### config.mk
export PLATFORM = ihp-sg13g2
export DESIGN_NAME = fetch_unit
export DESIGN_NICKNAME = d
export VERILOG_FILES = /design/src/rtl/fetch_unit.sv
export SDC_FILE = /design/constraint.sdc
export NUM_CORES = 1
export LEC_CHECK = 0
export BUFFER_PORTS_ARGS = -buffer_cell sg13g2_buf_2
export CORE_ASPECT_RATIO = 1.25
export CORE_UTILIZATION = 31
export CTS_CLUSTER_DIAMETER = 120
export CTS_CLUSTER_SIZE = 8
export DETAILED_ROUTE_END_ITERATION = 8
export GPL_ROUTABILITY_DRIVEN = 0
export GPL_TIMING_DRIVEN = 0
export HOLD_SLACK_MARGIN = 0.12
export PLACE_DENSITY = 0.59
export REMOVE_ABC_BUFFERS = 1
export SYNTH_ARGS = -nofsm -noshare
export SYNTH_HDL_FRONTEND = slang
export SYNTH_SLANG_ARGS = --single-unit
### constraint.sdc
create_clock -name clk -period 1.8 [get_ports clk]
set_input_delay 0.09 -clock clk [delete_from_list [all_inputs] [get_ports clk]]
set_output_delay 0.09 -clock clk [all_outputs]
set_load 0.02 [all_outputs]
### src/rtl/fetch_unit.sv
// fetch_unit: instruction fetch stage with an IF/ID pipeline register.
// Handles a variable-latency instruction memory, hazard-unit stalls,
// redirects and IF/ID flushes.
//
// Optional build macro: FETCH_ALIGN_CHK_EN
//   defined   -> a misaligned fetch PC enters FAULT instead of requesting
//                memory. IF/ID then receives a single NOP marked
//                IFIDValid=1/IFIDFault=1, followed by bubbles.
//   undefined -> no alignment check, no FAULT state, IFIDFault tied 0,
//                and IMAddr carries PC[1:0] unchanged.
//
// Memory handshake: IMReq is held high with a stable IMAddr until IMAck.
// IMAck may arrive in the same cycle IMReq rises. IMAck is ignored while
// IMReq is low. IMRdata is only sampled in the cycle where IMReq=1 and
// IMAck=1. Dropping IMReq, for example at reset, abandons the request.
//
// FetchBusy depends only on state and IMAck, never on PCWr or IFIDWr, so
// the hazard unit can use it without creating a combinational loop.
module fetch_unit #(
  parameter logic [31:0] RESET_PC = 32'h0000_3000,
  parameter logic [31:0] NOP_INS  = 32'h0000_0000
) (
  input  logic        clk,
  input  logic        rst,
  input  logic        PCWr,
  input  logic        IFIDWr,
  input  logic        IFIDRst,
  input  logic        NPCSel,
  input  logic [31:0] NPC,
  output logic        IMReq,
  output logic [31:0] IMAddr,
  input  logic        IMAck,
  input  logic [31:0] IMRdata,
  output logic [31:0] IFIDIns,
  output logic [31:0] IFIDPC,
  output logic [31:0] IFIDPCPLUS4,
  output logic        IFIDValid,
  output logic        IFIDFault,
  output logic        FetchBusy,
  output logic [1:0]  dbg_state_o
);

`ifdef FETCH_ALIGN_CHK_EN
  typedef enum logic [1:0] {
    S_FETCH = 2'd0,
    S_HOLD  = 2'd1,
    S_DROP  = 2'd2,
    S_FAULT = 2'd3
  } state_e;
`else
  typedef enum logic [1:0] {
    S_FETCH = 2'd0,
    S_HOLD  = 2'd1,
    S_DROP  = 2'd2
  } state_e;
`endif

  state_e      state_q, state_d;
  logic [31:0] pc_q, pc_d;
  logic [31:0] imaddr_q, imaddr_d;
  logic        req_en_q;
  logic [31:0] hold_ins_q, hold_ins_d;
  logic [31:0] hold_pc_q, hold_pc_d;
  logic [31:0] ifid_ins_q, ifid_ins_d;
  logic [31:0] ifid_pc_q, ifid_pc_d;
  logic [31:0] ifid_pcp4_q, ifid_pcp4_d;
  logic        ifid_valid_q, ifid_valid_d;
`ifdef FETCH_ALIGN_CHK_EN
  logic        ifid_fault_q, ifid_fault_d;
  logic        fault_mark_q, fault_mark_d;
`endif

  logic        redirect;
  logic        ack;
  logic        word_rdy;
  logic [31:0] word_ins;
  logic [31:0] word_pc;
  logic        new_req;

  // A request is outstanding in FETCH (live) and in DROP (stale).
  // req_en_q keeps IMReq low until the first clock edge after reset is released.
  assign IMReq    = req_en_q & ((state_q == S_FETCH) | (state_q == S_DROP));
  assign ack      = IMAck & IMReq;
  assign redirect = NPCSel & PCWr;
  assign word_rdy = ((state_q == S_FETCH) & ack) | (state_q == S_HOLD);
  assign word_ins = (state_q == S_HOLD) ? hold_ins_q : IMRdata;
  assign word_pc  = (state_q == S_HOLD) ? hold_pc_q : pc_q;

  assign FetchBusy   = ~word_rdy;
  assign IMAddr      = imaddr_q;
  assign IFIDIns     = ifid_ins_q;
  assign IFIDPC      = ifid_pc_q;
  assign IFIDPCPLUS4 = ifid_pcp4_q;
  assign IFIDValid   = ifid_valid_q;
  assign dbg_state_o = state_q;
`ifdef FETCH_ALIGN_CHK_EN
  assign IFIDFault   = ifid_fault_q;
`else
  assign IFIDFault   = 1'b0;
`endif

  // Next-state, PC, hold buffer and IF/ID load decisions.
  always_comb begin
    state_d     = state_q;
    pc_d        = pc_q;
    imaddr_d    = imaddr_q;
    hold_ins_d  = hold_ins_q;
    hold_pc_d   = hold_pc_q;
    ifid_ins_d  = ifid_ins_q;
    ifid_pc_d   = ifid_pc_q;
    ifid_pcp4_d = ifid_pcp4_q;
    ifid_valid_d = ifid_valid_q;
`ifdef FETCH_ALIGN_CHK_EN
    ifid_fault_d = ifid_fault_q;
    fault_mark_d = fault_mark_q;
`endif
    new_req = 1'b0;

    // IF/ID: flush wins. A word is loaded only if it is not being discarded by a redirect.
    if (IFIDRst) begin
      ifid_ins_d   = NOP_INS;
      ifid_valid_d = 1'b0;
`ifdef FETCH_ALIGN_CHK_EN
      ifid_fault_d = 1'b0;
`endif
    end else if (IFIDWr) begin
      if (word_rdy && !redirect) begin
        ifid_ins_d   = word_ins;
        ifid_pc_d    = word_pc;
        ifid_pcp4_d  = word_pc + 32'd4;
        ifid_valid_d = 1'b1;
`ifdef FETCH_ALIGN_CHK_EN
        ifid_fault_d = 1'b0;
`endif
      end else begin
        ifid_ins_d   = NOP_INS;
        ifid_valid_d = 1'b0;
`ifdef FETCH_ALIGN_CHK_EN
        ifid_fault_d = 1'b0;
        // The first load after entering FAULT carries the fault marker.
        if (state_q == S_FAULT) begin
          ifid_valid_d = fault_mark_q;
          ifid_fault_d = fault_mark_q;
          ifid_pc_d    = pc_q;
          ifid_pcp4_d  = pc_q + 32'd4;
          fault_mark_d = 1'b0;
        end
`endif
      end
    end

    case (state_q)
      S_FETCH: begin
        if (ack) begin
          if (redirect) begin
            pc_d    = NPC;
            new_req = 1'b1;
          end else if (IFIDWr || IFIDRst) begin
            if (PCWr) pc_d = pc_q + 32'd4;
            new_req = 1'b1;
          end else begin
            hold_ins_d = IMRdata;
            hold_pc_d  = pc_q;
            state_d    = S_HOLD;
          end
        end else if (redirect) begin
          // The old request must still complete; its data is thrown away.
          pc_d    = NPC;
          state_d = S_DROP;
        end
      end
      S_HOLD: begin
        if (redirect) begin
          pc_d    = NPC;
          new_req = 1'b1;
        end else if (IFIDWr || IFIDRst) begin
          pc_d    = pc_q + 32'd4;
          new_req = 1'b1;
        end
      end
      S_DROP: begin
        if (redirect) pc_d = NPC;
        if (ack) new_req = 1'b1;
      end
`ifdef FETCH_ALIGN_CHK_EN
      S_FAULT: begin
        if (redirect) begin
          pc_d    = NPC;
          new_req = 1'b1;
        end
      end
`endif
      default: state_d = S_FETCH;
    endcase

    // Every new request latches its address from the next PC.
    if (new_req) begin
      state_d  = S_FETCH;
      imaddr_d = pc_d;
`ifdef FETCH_ALIGN_CHK_EN
      fault_mark_d = 1'b0;
      if (pc_d[1:0] != 2'b00) begin
        state_d      = S_FAULT;
        fault_mark_d = 1'b1;
      end
`endif
    end
  end

  // State register with synchronous active-low reset.
  always_ff @(posedge clk) begin
    if (!rst) begin
      state_q      <= S_FETCH;
      pc_q         <= RESET_PC;
      imaddr_q     <= RESET_PC;
      req_en_q     <= 1'b0;
      hold_ins_q   <= 32'd0;
      hold_pc_q    <= 32'd0;
      ifid_ins_q   <= NOP_INS;
      ifid_pc_q    <= 32'd0;
      ifid_pcp4_q  <= 32'd0;
      ifid_valid_q <= 1'b0;
`ifdef FETCH_ALIGN_CHK_EN
      ifid_fault_q <= 1'b0;
      fault_mark_q <= 1'b0;
`endif
    end else begin
      state_q      <= state_d;
      pc_q         <= pc_d;
      imaddr_q     <= imaddr_d;
      req_en_q     <= 1'b1;
      hold_ins_q   <= hold_ins_d;
      hold_pc_q    <= hold_pc_d;
      ifid_ins_q   <= ifid_ins_d;
      ifid_pc_q    <= ifid_pc_d;
      ifid_pcp4_q  <= ifid_pcp4_d;
      ifid_valid_q <= ifid_valid_d;
`ifdef FETCH_ALIGN_CHK_EN
      ifid_fault_q <= ifid_fault_d;
      fault_mark_q <= fault_mark_d;
`endif
    end
  end

endmodule

# After elaboration in Yosys (flattened, before gate mapping)

Index checks and enable logic that the tools add are counted.
Widths: inputs -> output; s select.

Add/sub/neg operators: 2
Equality and inequality tests: 5
Multiplexer cells: 23
Bitwise gates (word level): 12
Reduce and logical (&&, ||, !) cells: 10

Operator list:

| operator              | count |
|---|---|
| $mux 32               | 10 |
| $pmux 32 s3           | 1 |
| $add 32x3->32 const B | 2 |
| $ne 3x3->1 const B    | 3 |
| $mux 2                | 4 |
| $reduce_and 4->1      | 2 |
| $mux 1                | 6 |
| $not 1->1             | 6 |
| $reduce_or 2->1       | 3 |
| $and 1x1->1           | 4 |
| $pmux 2 s2            | 1 |
| $pmux 1 s3            | 1 |
| $reduce_and 3->1      | 1 |
| $eq 2x1->1 const B    | 1 |
| $eq 2x2->1 const B    | 1 |
| $logic_not 2->1       | 1 |
| $or 1x1->1            | 2 |
| $logic_and 1x1->1     | 1 |
| $logic_not 1->1       | 1 |
| $logic_or 1x1->1      | 1 |

Register bits: 228
Input bits: 71
Output and inout bits: 134
Word-level logic and storage cells: 62

# Logic depth before layout (Yosys ltp)

Gate-level depths: netlist of run 1.

Depth after elaboration: 8
Gate-level depth with buffers: 10
Gate-level depth less buffers: 6

# Worst setup path after synthesis of run 1

Ideal clock, no wire load.

Path kind: register to register
From: reg state_q[0], in the netlist dbg_state_o[0]
To: reg ifid_pcp4_q[27], in the netlist IFIDPCPLUS4[27]
Setup time: 0.133 ns
Arrival: 1.430 ns
Required time: 1.667 ns
Path slack: 0.237 ns
Cell stages (with the launch flop): 11
Path buffers: 4
Clock period less this slack: 1.563 ns
Path through: dfrbpq_1 -> buf_4 -> nor2b_1 -> buf_4 -> mux2_1 -> nor4_1 -> nand4_1 -> buf_2 -> buf_4 -> o21ai_1 -> nand4_1

Longest elaborated chain between the ends: 8
Elaborated cells between the ends (all ways): 12
Classes of those cells: add/sub: 1; eq/ne: 2; mux: 1; bitwise: 5; reduce/logical: 3

Ends and longest elaborated chain:

| element                                                               | RTL line | text |
|---|---|---|
| start: declaration                                                    | 58       | `state_e state_q, state_d;` |
| start signal: assignment                                              | 228      | `state_q <= state_d;` |
| parallel branches: the longest is 8 deep, another holds $add 32x3->32 | --       |  |
| end signal: assignment                                                | 236      | `ifid_pcp4_q <= ifid_pcp4_d;` |
| end: declaration                                                      | 66       | `logic [31:0] ifid_pcp4_q, ifid_pcp4_d;` |

Parallel ways; which one is timed is not known.
A chain may end at the register's enable or synchronous reset.

# Worst setup path in the final report of run 1

From: reg state_q[0], in the netlist dbg_state_o[0]
To: reg ifid_pcp4_q[30], in the netlist IFIDPCPLUS4[30]

Same word-level chain as after synthesis.

==> summary.txt, run 1 <==
STA
  • Min setup slack post-route: -0.104 ns
  • Final critical delay including setup and external delays: 1.90 ns
  • Final Hold Viols: 0
  • Maximum frequency from static timing analysis: roughly 530 MHz
  • Final worst-path cycle share: 106%
  • Final slew viol count: 0
  • Worst slew margin relative to its limit: 81.3%
  • RSZ-0062 raised after global routing: true
  • TNS Setup: -0.801 ns
  • Least-Margin Pin Slew: roughly 0.47 ns
  • Number of max-fanout violations in the final report: 0
  • Clock tree skew after final layout: 0.00605 ns
  • Number of setup violations in the final report: 13

Power
  • VDD IR max: 0.0129 V
  • Static leakage: approximately 3000 nW
  • PD cells: 414 nW/um^2

Die
  • Tap Count: 0
  • Boundary pin count: 205
  • Number of placement rows: a little over 80
  • Initial core utilization: 31.4%
  • CORE AREA: 77500 sq um
  • Vert. Die Dim: 348 um
  • Area of the die: between 90000 and 100000 sq um
  • Die Width: 286 um

Drt
  • Residual DRC: 0
  • Vias: 13700
  • Number of detailed-route iterations in the first pass: 5
  • Avg WL per Cell: 32.6 um
  • Starting DRC count in detailed routing: between 900 and 1000
  • Via density: 6.14
  • Antenna-violating nets left: 0
  • Final Routed Wirelength: 73000 um

Logic synthesis
  • Yosys warnings: 1
  • Post-synthesis compound-gate area fraction: 13.7%
  • Per-instance average area after synthesis: around 15 sq um
  • Main combinational cell family by area after synthesis: simple AND/OR/NAND/NOR gates
  • Area share of xor/xnor cells in the synthesized design: between 2 and 2.5%
  • Number of different library cells in the post-synthesis netlist: 36
  • Register bit count reported by yosys: 226
  • Cell count after synthesis: 1598
  • Mux share of post-synthesis cell area: 5.66%
  • Sequential fraction of the synthesis area: 45.5%
  • Combined area of all synthesized cells: 24300 sq um
  • Post-synthesis share of cell area spent on and, or, nand and nor gates: 26.0%

Worst setup path
  • FF-to-FF Start: dbg_state_o[0]$_SDFFE_PP0P_
  • Worst Setup End Kind: register
  • Data required time at the worst endpoint: 1.93 ns
  • Data arrival at the endpoint of the critical path: 2.03 ns
  • Beginning of the critical path: dbg_state_o[0]$_SDFFE_PP0P_
  • Worst Setup Start Kind: register
  • Type of the worst setup path: reg -> reg
  • Maximum net fanout on the critical path: 8

Global route
  • Final global-route overflow total: 0
  • Via count of the first global-routing pass: 13800
  • Antenna violations before repair: 0
  • Wire length of the first global-routing pass: 106000 um
  • Global-route usage over all layers: about a tenth
  • Maximum number of pins on one net before global-route repair: 9

Layout
  • Area occupied by multi-input gates: between 10000 and 15000 sq um
  • Area growth, synth to finish: 32.4%
  • # nets final: 2305
  • Number of fillers in the final layout: 4860
  • Top library cells by usage in the layout, fill and taps aside: sg13g2_buf_2 (260), sg13g2_tiehi (226), sg13g2_dfrbpq_1 (221)
  • Post-route insts no fill: 2236
  • Fraction of final layout cells sized beyond drive strength 1: 18.5%
  • Antenna cells: 0
  • Most common cell after layout, fill and taps aside: sg13g2_buf_2
  • Register area: ~11000 sq um

CTS
  • Clock-pin slew on the worst setup and hold paths: ~0.030 ns
  • Cell chosen for the clock root: sg13g2_buf_16
  • CTS buffer count: 38
  • CTS H-tree lvls: 3
  • TritonCTS clock tree: built
  • Max clock buf depth: 3
  • Clock Sinks: 226
  • Clock latency on the worst-skew pair: around 0.27 ns

Place
  • Total instance count after detailed placement: around 2000
  • Placed wire-length estimate: 56900 um
  • Buffers added on ports: 203

Status
  • Result of the run: finished, violations left
  • Violations in the final reports: negative setup slack

Worst hold path
  • Hold Crit Start: NPC[23]
  • Class of the tightest hold or removal check: in -> reg

Flow run
  • Max-cap violations: 0
per-stage QoR:
step / power, mW / setup slack [ns] / cell area, sq um / utilization (%) / hold WS, ns
after floorplan: 7.67 / -2.50 / 24500 / - / 0.122
after global placement: 8.09 / -5.92 / 26300 / 33.9 / 0.266
after detailed placement: 8.14 / -1.50 / 27700 / 35.8 / 0.271
after CTS: 13.3 / -0.116 / 31500 / 40.7 / 0.122
after global routing: 13.7 / -0.166 / 32200 / 41.6 / 0.144
final: 13.3 / -0.104 / 32200 / 41.6 / 0.155
layout make-up:
class,count,share of cell area [%]
Clock buffer,42,5.91
Inverter,42,0.715
Multi-Input combinational cell,1158,36.4
Sequential cell,226,34.4
Tie cell,227,5.11
Timing Repair Buffer,541,17.5
sequential cells by signal, indices dropped and copies added (netlist names):
register and flops:
IFIDIns 32, hold_ins_q 32, IFIDValid 1, hold_pc_q 32, IMAddr 32, IFIDPCPLUS4 30, req_en_q 1, pc_q 32
IFIDPC 32, dbg_state_o 2
cell families after synthesis:
group                  count (synthesis)
flip-flops                           226
multiplexers                          76
AO/OA/AOI/OAI                        332
AND/OR/NAND/NOR                      716
XOR/XNOR                              34
other                                  2
buffers and inverters                212
per-layer routing:
layer	up-vias	GRT usage (%)	wire [um]
Metal1	6776	-	-
Metal2	6310	22.9	35800
Metal3	633	14.4	31200
Metal4	13	1.24	6020
Metal5	-	0	48
power by group:
| group | internal (mW) | switching, mW |
|---|---|---|
| clock network | 3.39 | 1.69 |
| registers | 6.99 | 0.0748 |
| logic | 0.452 | 0.717 |
| total | 10.8 | 2.49 |
critical path, stage by stage (launching register included):
cell and delay, ns:
sg13g2_dfrbpq_2 0.21, sg13g2_buf_1 0.09, sg13g2_buf_2 0.09, sg13g2_buf_8 0.09, sg13g2_nand2b_2 0.09, sg13g2_buf_8 0.10
sg13g2_buf_8 0.09, sg13g2_buf_8 0.10, sg13g2_mux2_1 0.18, sg13g2_and2_1 0.12, sg13g2_nand4_1 0.15, sg13g2_buf_2 0.16
sg13g2_buf_8 0.10, sg13g2_o21ai_1 0.10, sg13g2_nand4_1 0.11
final timing paths:
kind                                                      to  slack, ns  depth (start not counted)
worst max-delay path            IFIDPCPLUS4[30]$_SDFFE_PN0P_      -0.10                         14
worst min-delay path                     pc_q[23]$_SDFF_PN0_       0.16                          5
worst max register to register  IFIDPCPLUS4[30]$_SDFFE_PN0P_      -0.10                         14
worst min register to register  IFIDPCPLUS4[10]$_SDFFE_PN0P_       0.28                          2
what timing repair did:
item	4_1_cts	5_1_grt
hold buffers	41	1
hold endpoints to repair	78	1
setup endpoints to repair	208	125
pin swaps	37	47
setup buffers	63	49
gates resized for setup	147	71
cell usage after synthesis, drive strengths merged:
master,number,area share (%)
nor2b,10,0.37
nand3,68,2.5
nand2b,64,2.4
a21o,22,1.1
xor2,15,0.89
a221oi,25,1.5
xnor2,19,1.1
nor2,175,5.3
or2,14,0.52
and4,13,0.78
nor3,75,2.9
inv,42,0.94
mux2,76,5.7
nor4,29,1.4
a22oi,54,2.4
or4,12,0.72
a21oi,133,5.0
buf,170,6.2
nand3b,8,0.42
nand4,33,1.5
dfrbpq,226,45
and2,41,1.5
nand2,151,4.5
and3,12,0.63
tiehi,1,0.030
or3,11,0.57
o21ai,98,3.7
tielo,1,0.030
Note: power is estimated with default switching activity, not from simulation.
==> inputs of run 2 (changes only) <==
- TNS_END_PERCENT: default -> 1
==> run 2 against run 1 <==
The flow still finishes with violations (negative setup slack). Fmax decreased by 0.70%. Clock power about the same. Worst setup slack got worse by 0.013 ns. Utilization fell by 0.91 points. Cell count is 2.5% lower. Via count decreased by 1.3%. Sequential power about the same.
==> summary.txt, run 2 (synthesis results as in run 1) <==
Layout
  • Area growth, synth to finish: 29.5% (was 32.4%)
  • Top library cells by usage in the layout, fill and taps aside: sg13g2_buf_2 (251), sg13g2_tiehi (226), sg13g2_dfrbpq_1 (220) (was sg13g2_buf_2 (260), sg13g2_tiehi (226), sg13g2_dfrbpq_1 (221))
  • # nets final: 2250 (was 2305)
  • Final design instance area without fill: 31500 sq um (was 32200 sq um)
  • Most common cell after layout, fill and taps aside: sg13g2_buf_2 (unchanged)
  • Fraction of final layout cells sized beyond drive strength 1: 17.5% (was 18.5%)
  • Antenna cells: 0 (unchanged)

Worst setup path
  • Worst Setup Start Kind: register (unchanged)
  • Data required time at the worst endpoint: 1.93 ns (about the same)
  • Worst reg-to-reg path cell count: 13 (was 14)
  • Kind of cell adding the most delay to the critical path: buffers and inverters (unchanged)
  • Endpoint of the most critical register-to-register path: IFIDPCPLUS4[28]$_SDFFE_PN0P_ (was IFIDPCPLUS4[30]$_SDFFE_PN0P_)
  • Data arrival at the endpoint of the critical path: 2.04 ns (was 2.03 ns)
  • Cells traversed along the worst timing path: buf_8 -> buf_16 -> nor2b_2 -> buf_8 -> buf_16 -> buf_2 -> mux2_1 -> nor4_1 -> nand4_1 -> buf_2 -> buf_8 -> o21ai_1 -> nand4_1 (was buf_1 -> buf_2 -> buf_8 -> nand2b_2 -> buf_8 -> buf_8 -> buf_8 -> mux2_1 -> and2_1 -> nand4_1 -> buf_2 -> buf_8 -> o21ai_1 -> nand4_1)
  • Crit path largest cell delay: 0.21 ns (about the same)
  • FF-to-FF Start: dbg_state_o[1]$_SDFFE_PP0P_ (was dbg_state_o[0]$_SDFFE_PP0P_)
  • Maximum net fanout on the critical path: 8 (unchanged)
  • Type of the worst setup path: reg -> reg (unchanged)
  • Reg2Reg Setup Slack: -0.12 ns (was -0.10 ns)
  • CP Buf/Inv Count: 7 (was 8)
  • Cell with the largest stage delay on the worst path: sg13g2_mux2_1 (was sg13g2_dfrbpq_2)
  • Worst Setup End Kind: register (unchanged)
  • Most used cell along the critical path: sg13g2_buf_8 (unchanged)

STA
  • TNS Setup: -1.36 ns (was -0.801 ns)
  • Min setup slack post-route: -0.118 ns (was -0.104 ns)
  • Number of max-fanout violations in the final report: 0 (unchanged)
  • Maximum frequency from static timing analysis: 521 MHz (was 525 MHz)
  • Worst slew margin relative to its limit: 81.2% (was 81.3%)
  • Final critical delay including setup and external delays: 1.92 ns (was 1.90 ns)
  • Number of setup violations in the final report: 19 (was 13)
  • Final slew viol count: 0 (unchanged)
  • Final Hold Viols: 0 (unchanged)
  • Final worst-path cycle share: 107% (was 106%)
  • Least-Margin Pin Slew: 0.472 ns (was 0.469 ns)
  • Clock tree skew after final layout: 0.00599 ns (was 0.00605 ns)
  • RSZ-0062 raised after global routing: true (unchanged)

Die
  • Number of placement rows: 82 (unchanged)
  • Boundary pin count: 205 (unchanged)
  • Die Width: 286 um (unchanged)
  • Vert. Die Dim: 348 um (unchanged)
  • Tap Count: 0 (unchanged)
  • Area of the die: 99500 sq um (unchanged)
  • CORE AREA: 77500 sq um (unchanged)
  • Initial core utilization: 31.4% (unchanged)

Power
  • VDD IR max: 0.0115 V (was 0.0129 V)
  • PD cells: 422 nW/um^2 (was 414 nW/um^2)
  • Power consumption: 13.3 mW (about the same)
  • Static leakage: 3030 nW (was 3000 nW)

Drt
  • Antenna-violating nets left: 0 (unchanged)
  • Vias: 13500 (was 13700)
  • Starting DRC count in detailed routing: 1017 (was 998)
  • Number of detailed-route iterations in the first pass: 5 (unchanged)
  • Final Routed Wirelength: 72200 um (was 73000 um)
  • Residual DRC: 0 (unchanged)
  • Avg WL per Cell: 33.1 um (was 32.6 um)
  • Via density: 6.21 (was 6.14)

Flow run
  • Max-cap violations: 0 (unchanged)

Worst hold path
  • Hold Crit Start: NPC[23] (unchanged)
  • Hold depth: 5 (unchanged)
  • Class of the tightest hold or removal check: in -> reg (unchanged)
  • Min-Delay Endpoint: pc_q[23]$_SDFF_PN0_ (unchanged)

Status
  • Violations in the final reports: negative setup slack (unchanged)
  • Result of the run: finished, violations left (unchanged)

Global route
  • Antenna violations before repair: 0 (unchanged)
  • Wire length of the first global-routing pass: 105000 um (was 106000 um)
  • Global-route usage over all layers: 9.34% (was 9.43%)
  • Via count of the first global-routing pass: 13600 (was 13800)
  • Final global-route overflow total: 0 (unchanged)
  • Maximum number of pins on one net before global-route repair: 9 (unchanged)

CTS
  • Clock Sinks: 226 (unchanged)
  • CTS H-tree lvls: 3 (unchanged)
  • CTS buffer count: 38 (unchanged)
  • Max clock buf depth: 3 (unchanged)
  • Clock latency on the worst-skew pair: 0.26 ns (was 0.27 ns)
  • Clock-pin slew on the worst setup and hold paths: 0.03 ns (about the same)
  • Cell chosen for the clock root: sg13g2_buf_16 (unchanged)
  • TritonCTS clock tree: built (unchanged)

Place
  • Buffers added on ports: 203 (unchanged)
  • Area after detailed placement: 27700 sq um (unchanged)
  • Placed wire-length estimate: 56900 um (unchanged)
[run 2: how the worst max path moves through the flow]
stage | start | end | slack (ns) | depth (start not counted)
global route | dbg_state_o[0]$_SDFFE_PP0P_ | IFIDPCPLUS4[20]$_SDFFE_PN0P_ | -0.21 | 14
CTS | dbg_state_o[0]$_SDFFE_PP0P_ | IFIDPCPLUS4[23]$_SDFFE_PN0P_ | -0.12 | 15
global placement | NPCSel | IFIDPCPLUS4[27]$_SDFFE_PN0P_ | -5.92 | 7
finish | dbg_state_o[1]$_SDFFE_PP0P_ | IFIDPCPLUS4[28]$_SDFFE_PN0P_ | -0.12 | 13
floorplan | dbg_state_o[0]$_SDFFE_PP0P_ | IFIDPCPLUS4[27]$_SDFFE_PN0P_ | -2.50 | 6
detailed placement | PCWr | IFIDPCPLUS4[28]$_SDFFE_PN0P_ | -1.50 | 17
[run 2: repair_timing]
action / in CTS / in global routing
hold buffers: 41 / 1
setup endpoints to repair: 208 / 132
resized for setup: 136 / 45
setup buffers: 40 / 6
hold endpoints to repair: 78 / 1
pin swaps: 25 / 23
[run 2: layer usage]
layer / global-route usage (%) / up-vias / wire, um
Metal5: 0 / - / 86
Metal4: 0.997 / 14 / 5540
Metal3: 14.4 / 615 / 31100
Metal2: 22.8 / 6260 / 35500
Metal1: - / 6659 / -
[run 2: final cells by class]
type,instances,area [sq um]
timing repair buffer,486,4970
sequential,226,11100
multi-input combinational,1158,11700
clock buffer,42,1910
fill,4897,46000
inverter,42,230
tie,227,1650
[run 2: metrics by stage]
stage | instances | setup WS, ns | utilization (%) | hold WS (ns)
final | 2181 | -0.118 | 40.7 | 0.157
after global routing | 2181 | -0.209 | 40.7 | 0.144
after CTS | 2176 | -0.116 | 40.3 | 0.122
after detailed placement | 2054 | -1.50 | 35.8 | 0.271
after global placement | 1856 | -5.92 | 33.9 | 0.266
after floorplan | 1653 | -2.50 | - | 0.122
[run 2: worst min-delay path: cells and delay by family]
family | cells | cell delay [ns]
buffers and inverters | 2 | 0.11
AO/OA/AOI/OAI | 1 | 0.07
AND/OR/NAND/NOR | 2 | 0.11
[run 2: where the power goes]
part           switching (mW)  internal [mW]
Combinational           0.711          0.434
Clock                    1.70           3.39
Sequential             0.0739           6.99
Total                    2.48           10.8
==> inputs of run 3 (changes only) <==
- CELL_PAD_IN_SITES_DETAIL_PLACEMENT: default -> 1
- CELL_PAD_IN_SITES_GLOBAL_PLACEMENT: default -> 2
- CTS_CLUSTER_SIZE: 8 -> 7
- PLACE_DENSITY: 0.59 -> 0.8
==> run 3 against run 2 <==
The flow still finishes with violations (negative setup slack). Hold slack better by 0.016 ns. Cell count up 0.83%. Clock power up 15%. Combinational power up 3%. Count of clock-buffer cells in the layout up 8. Die area unchanged. Sequential power about the same. Global-route usage up 0.74 points. Critical endpoint is now IMAddr[29]$_SDFFE_PN0P_. Largest cell class unchanged. Largest power group unchanged.
==> summary.txt, run 3 (synthesis results as in run 1) <==
Status
  • Result of the run: finished, violations left (unchanged)
  • Violations in the final reports: negative setup slack (unchanged)

Drt
  • Avg WL per Cell: 35.6 um (was 33.1 um)
  • Via density: 6.18 (was 6.21)
  • Residual DRC: 0 (unchanged)
  • Starting DRC count in detailed routing: 862 (was 1017)
  • Metal4 wire length: 4430 um (was 5540 um)
  • Length of routed wiring on Metal2: 40900 um (was 35500 um)
  • Antenna-violating nets left: 0 (unchanged)
  • Final Routed Wirelength: 78300 um (was 72200 um)
  • Wire length on Metal3: 32900 um (was 31100 um)
  • Number of detailed-route iterations in the first pass: 4 (was 5)
  • Vias: 13600 (was 13500)

CTS
  • Clock Sinks: 226 (unchanged)
  • CTS H-tree lvls: 3 (unchanged)
  • Clock-pin slew on the worst setup and hold paths: 0.02 ns (was 0.03 ns)
  • TritonCTS clock tree: built (unchanged)
  • Max clock buf depth: 3 (unchanged)
  • Cell chosen for the clock root: sg13g2_buf_16 (unchanged)
  • CTS buffer count: 42 (was 38)
  • Clock latency on the worst-skew pair: 0.27 ns (was 0.26 ns)

Flow run
  • Max-cap violations: 0 (unchanged)

Worst setup path
  • CP Buf/Inv Count: 5 (was 7)
  • Worst reg-to-reg path cell count: 11 (was 13)
  • Data required time at the worst endpoint: 1.94 ns (was 1.93 ns)
  • Cells traversed along the worst timing path: buf_8 -> nand4_1 -> buf_4 -> buf_8 -> nor4_2 -> buf_4 -> and3_1 -> nand3_1 -> a221oi_1 -> buf_2 -> a21oi_1 (was buf_8 -> buf_16 -> nor2b_2 -> buf_8 -> buf_16 -> buf_2 -> mux2_1 -> nor4_1 -> nand4_1 -> buf_2 -> buf_8 -> o21ai_1 -> nand4_1)
  • Endpoint of the most critical register-to-register path: IMAddr[29]$_SDFFE_PN0P_ (was IFIDPCPLUS4[28]$_SDFFE_PN0P_)
  • Kind of cell adding the most delay to the critical path: buffers and inverters (unchanged)
  • Cell depth of the worst setup path: 11 (was 13)
  • Crit path largest cell delay: 0.21 ns (about the same)
  • Crit path to: IMAddr[29]$_SDFFE_PN0P_ (was IFIDPCPLUS4[28]$_SDFFE_PN0P_)
  • Data arrival at the endpoint of the critical path: 1.99 ns (was 2.04 ns)
  • Reg2Reg Setup Slack: -0.05 ns (was -0.12 ns)
  • Cell with the largest stage delay on the worst path: sg13g2_nor4_2 (was sg13g2_mux2_1)
  • Maximum net fanout on the critical path: 8 (unchanged)
  • FF-to-FF Start: pc_q[2]$_SDFF_PN0_ (was dbg_state_o[1]$_SDFFE_PP0P_)
  • Beginning of the critical path: pc_q[2]$_SDFF_PN0_ (was dbg_state_o[1]$_SDFFE_PP0P_)
  • Type of the worst setup path: reg -> reg (unchanged)
  • Worst Setup End Kind: register (unchanged)
  • Worst Setup Start Kind: register (unchanged)

Global route
  • Global-route usage over all layers: 10.1% (was 9.34%)
  • Final global-route overflow total: 0 (unchanged)
  • Antenna violations before repair: 1 (was 0)
  • Maximum number of pins on one net before global-route repair: 9 (unchanged)
  • Via count of the first global-routing pass: 14200 (was 13600)
  • Wire length of the first global-routing pass: 113000 um (was 105000 um)

STA
  • Final slew viol count: 0 (unchanged)
  • Worst slew margin relative to its limit: 79.4% (was 81.2%)
  • Clock tree skew after final layout: 0.00964 ns (was 0.00599 ns)
  • Final critical delay including setup and external delays: 1.85 ns (was 1.92 ns)
  • Number of setup violations in the final report: 18 (was 19)
  • Number of max-fanout violations in the final report: 0 (unchanged)
  • Maximum frequency from static timing analysis: 540 MHz (was 521 MHz)
  • RSZ-0062 raised after global routing: true (unchanged)
  • Least-Margin Pin Slew: 0.517 ns (was 0.472 ns)
  • Min setup slack post-route: -0.0504 ns (was -0.118 ns)
  • Final worst-path cycle share: 103% (was 107%)
  • Final worst hold slack: 0.173 ns (was 0.157 ns)
  • Final Hold Viols: 0 (unchanged)

Power
  • Cell-internal power: 11.5 mW (was 10.8 mW)
  • Power spent charging and discharging nets: 2.63 mW (was 2.48 mW)
  • Combinational share of power: 8.4% (was 8.6%)
  • Clock power share: 41.5% (was 38.3%)
  • VDD IR max: 0.00862 V (was 0.0115 V)
  • Sw Share: 18.7% (about the same)
  • Static leakage: 2820 nW (was 3030 nW)
  • Sequential share of power: 50.1% (was 53.1%)
  • Power consumption: 14.1 mW (was 13.3 mW)
  • PD cells: 438 nW/um^2 (was 422 nW/um^2)

Layout
  • Final design instance area without fill: 32200 sq um (was 31500 sq um)
  • Most common cell after layout, fill and taps aside: sg13g2_buf_2 (unchanged)
  • Number of fillers in the final layout: 5497 (was 4897)
  • Fraction of final layout cells sized beyond drive strength 1: 18.7% (was 17.5%)
  • Area occupied by multi-input gates: 11700 sq um (about the same)
  • Antenna cells: 0 (unchanged)
  • Top library cells by usage in the layout, fill and taps aside: sg13g2_buf_2 (254), sg13g2_tiehi (226), sg13g2_dfrbpq_1 (218) (was sg13g2_buf_2 (251), sg13g2_tiehi (226), sg13g2_dfrbpq_1 (220))
  • Register area: 11100 sq um (about the same)
  • # nets final: 2264 (was 2250)
  • Area growth, synth to finish: 32.2% (was 29.5%)

Place
  • Area after detailed placement: 27800 sq um (was 27700 sq um)
  • Placed wire-length estimate: 61300 um (was 56900 um)
  • Post-Place Worst Slack: -1.53 ns (was -1.50 ns)
  • Buffers added on ports: 203 (unchanged)

Die
  • Die Width: 286 um (unchanged)
  • Tap Count: 0 (unchanged)
  • Number of placement rows: 82 (unchanged)
  • Initial core utilization: 31.4% (unchanged)
  • CORE AREA: 77500 sq um (unchanged)
  • Area of the die: 99500 sq um (unchanged)
  • Vert. Die Dim: 348 um (unchanged)
  • Boundary pin count: 205 (unchanged)

Worst hold path
  • Class of the tightest hold or removal check: in -> reg (unchanged)
==> run 3: changes by cell type in the layout (fill, tap and decap cells not counted), moves of 3 or more <==
cell and change:
sg13g2_buf_8 +12, sg13g2_buf_16 +8, sg13g2_buf_1 -6, sg13g2_buf_2 +3
==> run 3: worst min-delay path by stage <==
stage,to,from,cells past startpoint,slack (ns)
after detailed placement,hold_ins_q[24]$_SDFFE_PN0P_,IMRdata[24],3,0.27
after CTS,pc_q[6]$_SDFF_PN0_,NPC[6],5,0.13
after global routing,pc_q[16]$_SDFF_PN0_,NPC[16],4,0.15
after floorplan,req_en_q$_DFF_P_,rst,0,0.12
after global placement,hold_ins_q[9]$_SDFFE_PN0P_,IMRdata[9],3,0.27
final,pc_q[23]$_SDFF_PN0_,NPC[23],4,0.17
==> run 3: area by class of cell <==
type | count | area share (%)
multi-input cells | 1158 | 36.4
flip-flops and latches | 226 | 34.4
tie cells | 227 | 5.12
inverters | 42 | 0.710
clock buffers | 50 | 7.05
repair buffers | 496 | 16.3
==> run 3: metal layers <==
layer	global-route usage (%)	vias to the layer above	part of all wire, %
Metal5	0	-	0.046
Metal4	1.10	4	5.7
Metal3	15.3	422	42
Metal2	25.0	6464	52
Metal1	-	6701	-
==> run 3: per-stage QoR <==
step	util, %	TNS (ns)	cells
after floorplan	-	-294.71	1653
after global placement	33.9	-849.76	1856
after detailed placement	35.8	-139.45	2056
after CTS	41.0	-0.548	2180
after global routing	41.5	-3.32	2199
final	41.5	-0.460	2199
==> run 3: worst reg2reg max path, delay by kind of cell, from the launching register on <==
| family | cells | stage delay (ns) |
|---|---|---|
| buffers and inverters | 5 | 0.66 |
| AO/OA/AOI/OAI | 2 | 0.26 |
| AND/OR/NAND/NOR | 4 | 0.59 |
| flip-flops | 1 | 0.20 |
==> run 3: repair_timing <==
item,in CTS,in global routing
setup buffers,37,19
hold endpoints to repair,77,0
resized for setup,166,54
pin swaps,30,14
hold buffers,41,0
setup endpoints to repair,224,93
==> run 3: power groups by stage <==
stage / registers [mW] / logic (mW) / clock network (mW)
2_1_floorplan: 7.17 / 0.498 / 0
6_report: 7.07 / 1.19 / 5.85
4_1_cts: 7.07 / 1.15 / 5.91
3_5_place_dp: 7.12 / 1.04 / 0
5_1_grt: 7.08 / 1.29 / 6.12
3_3_place_gp: 7.16 / 0.946 / 0
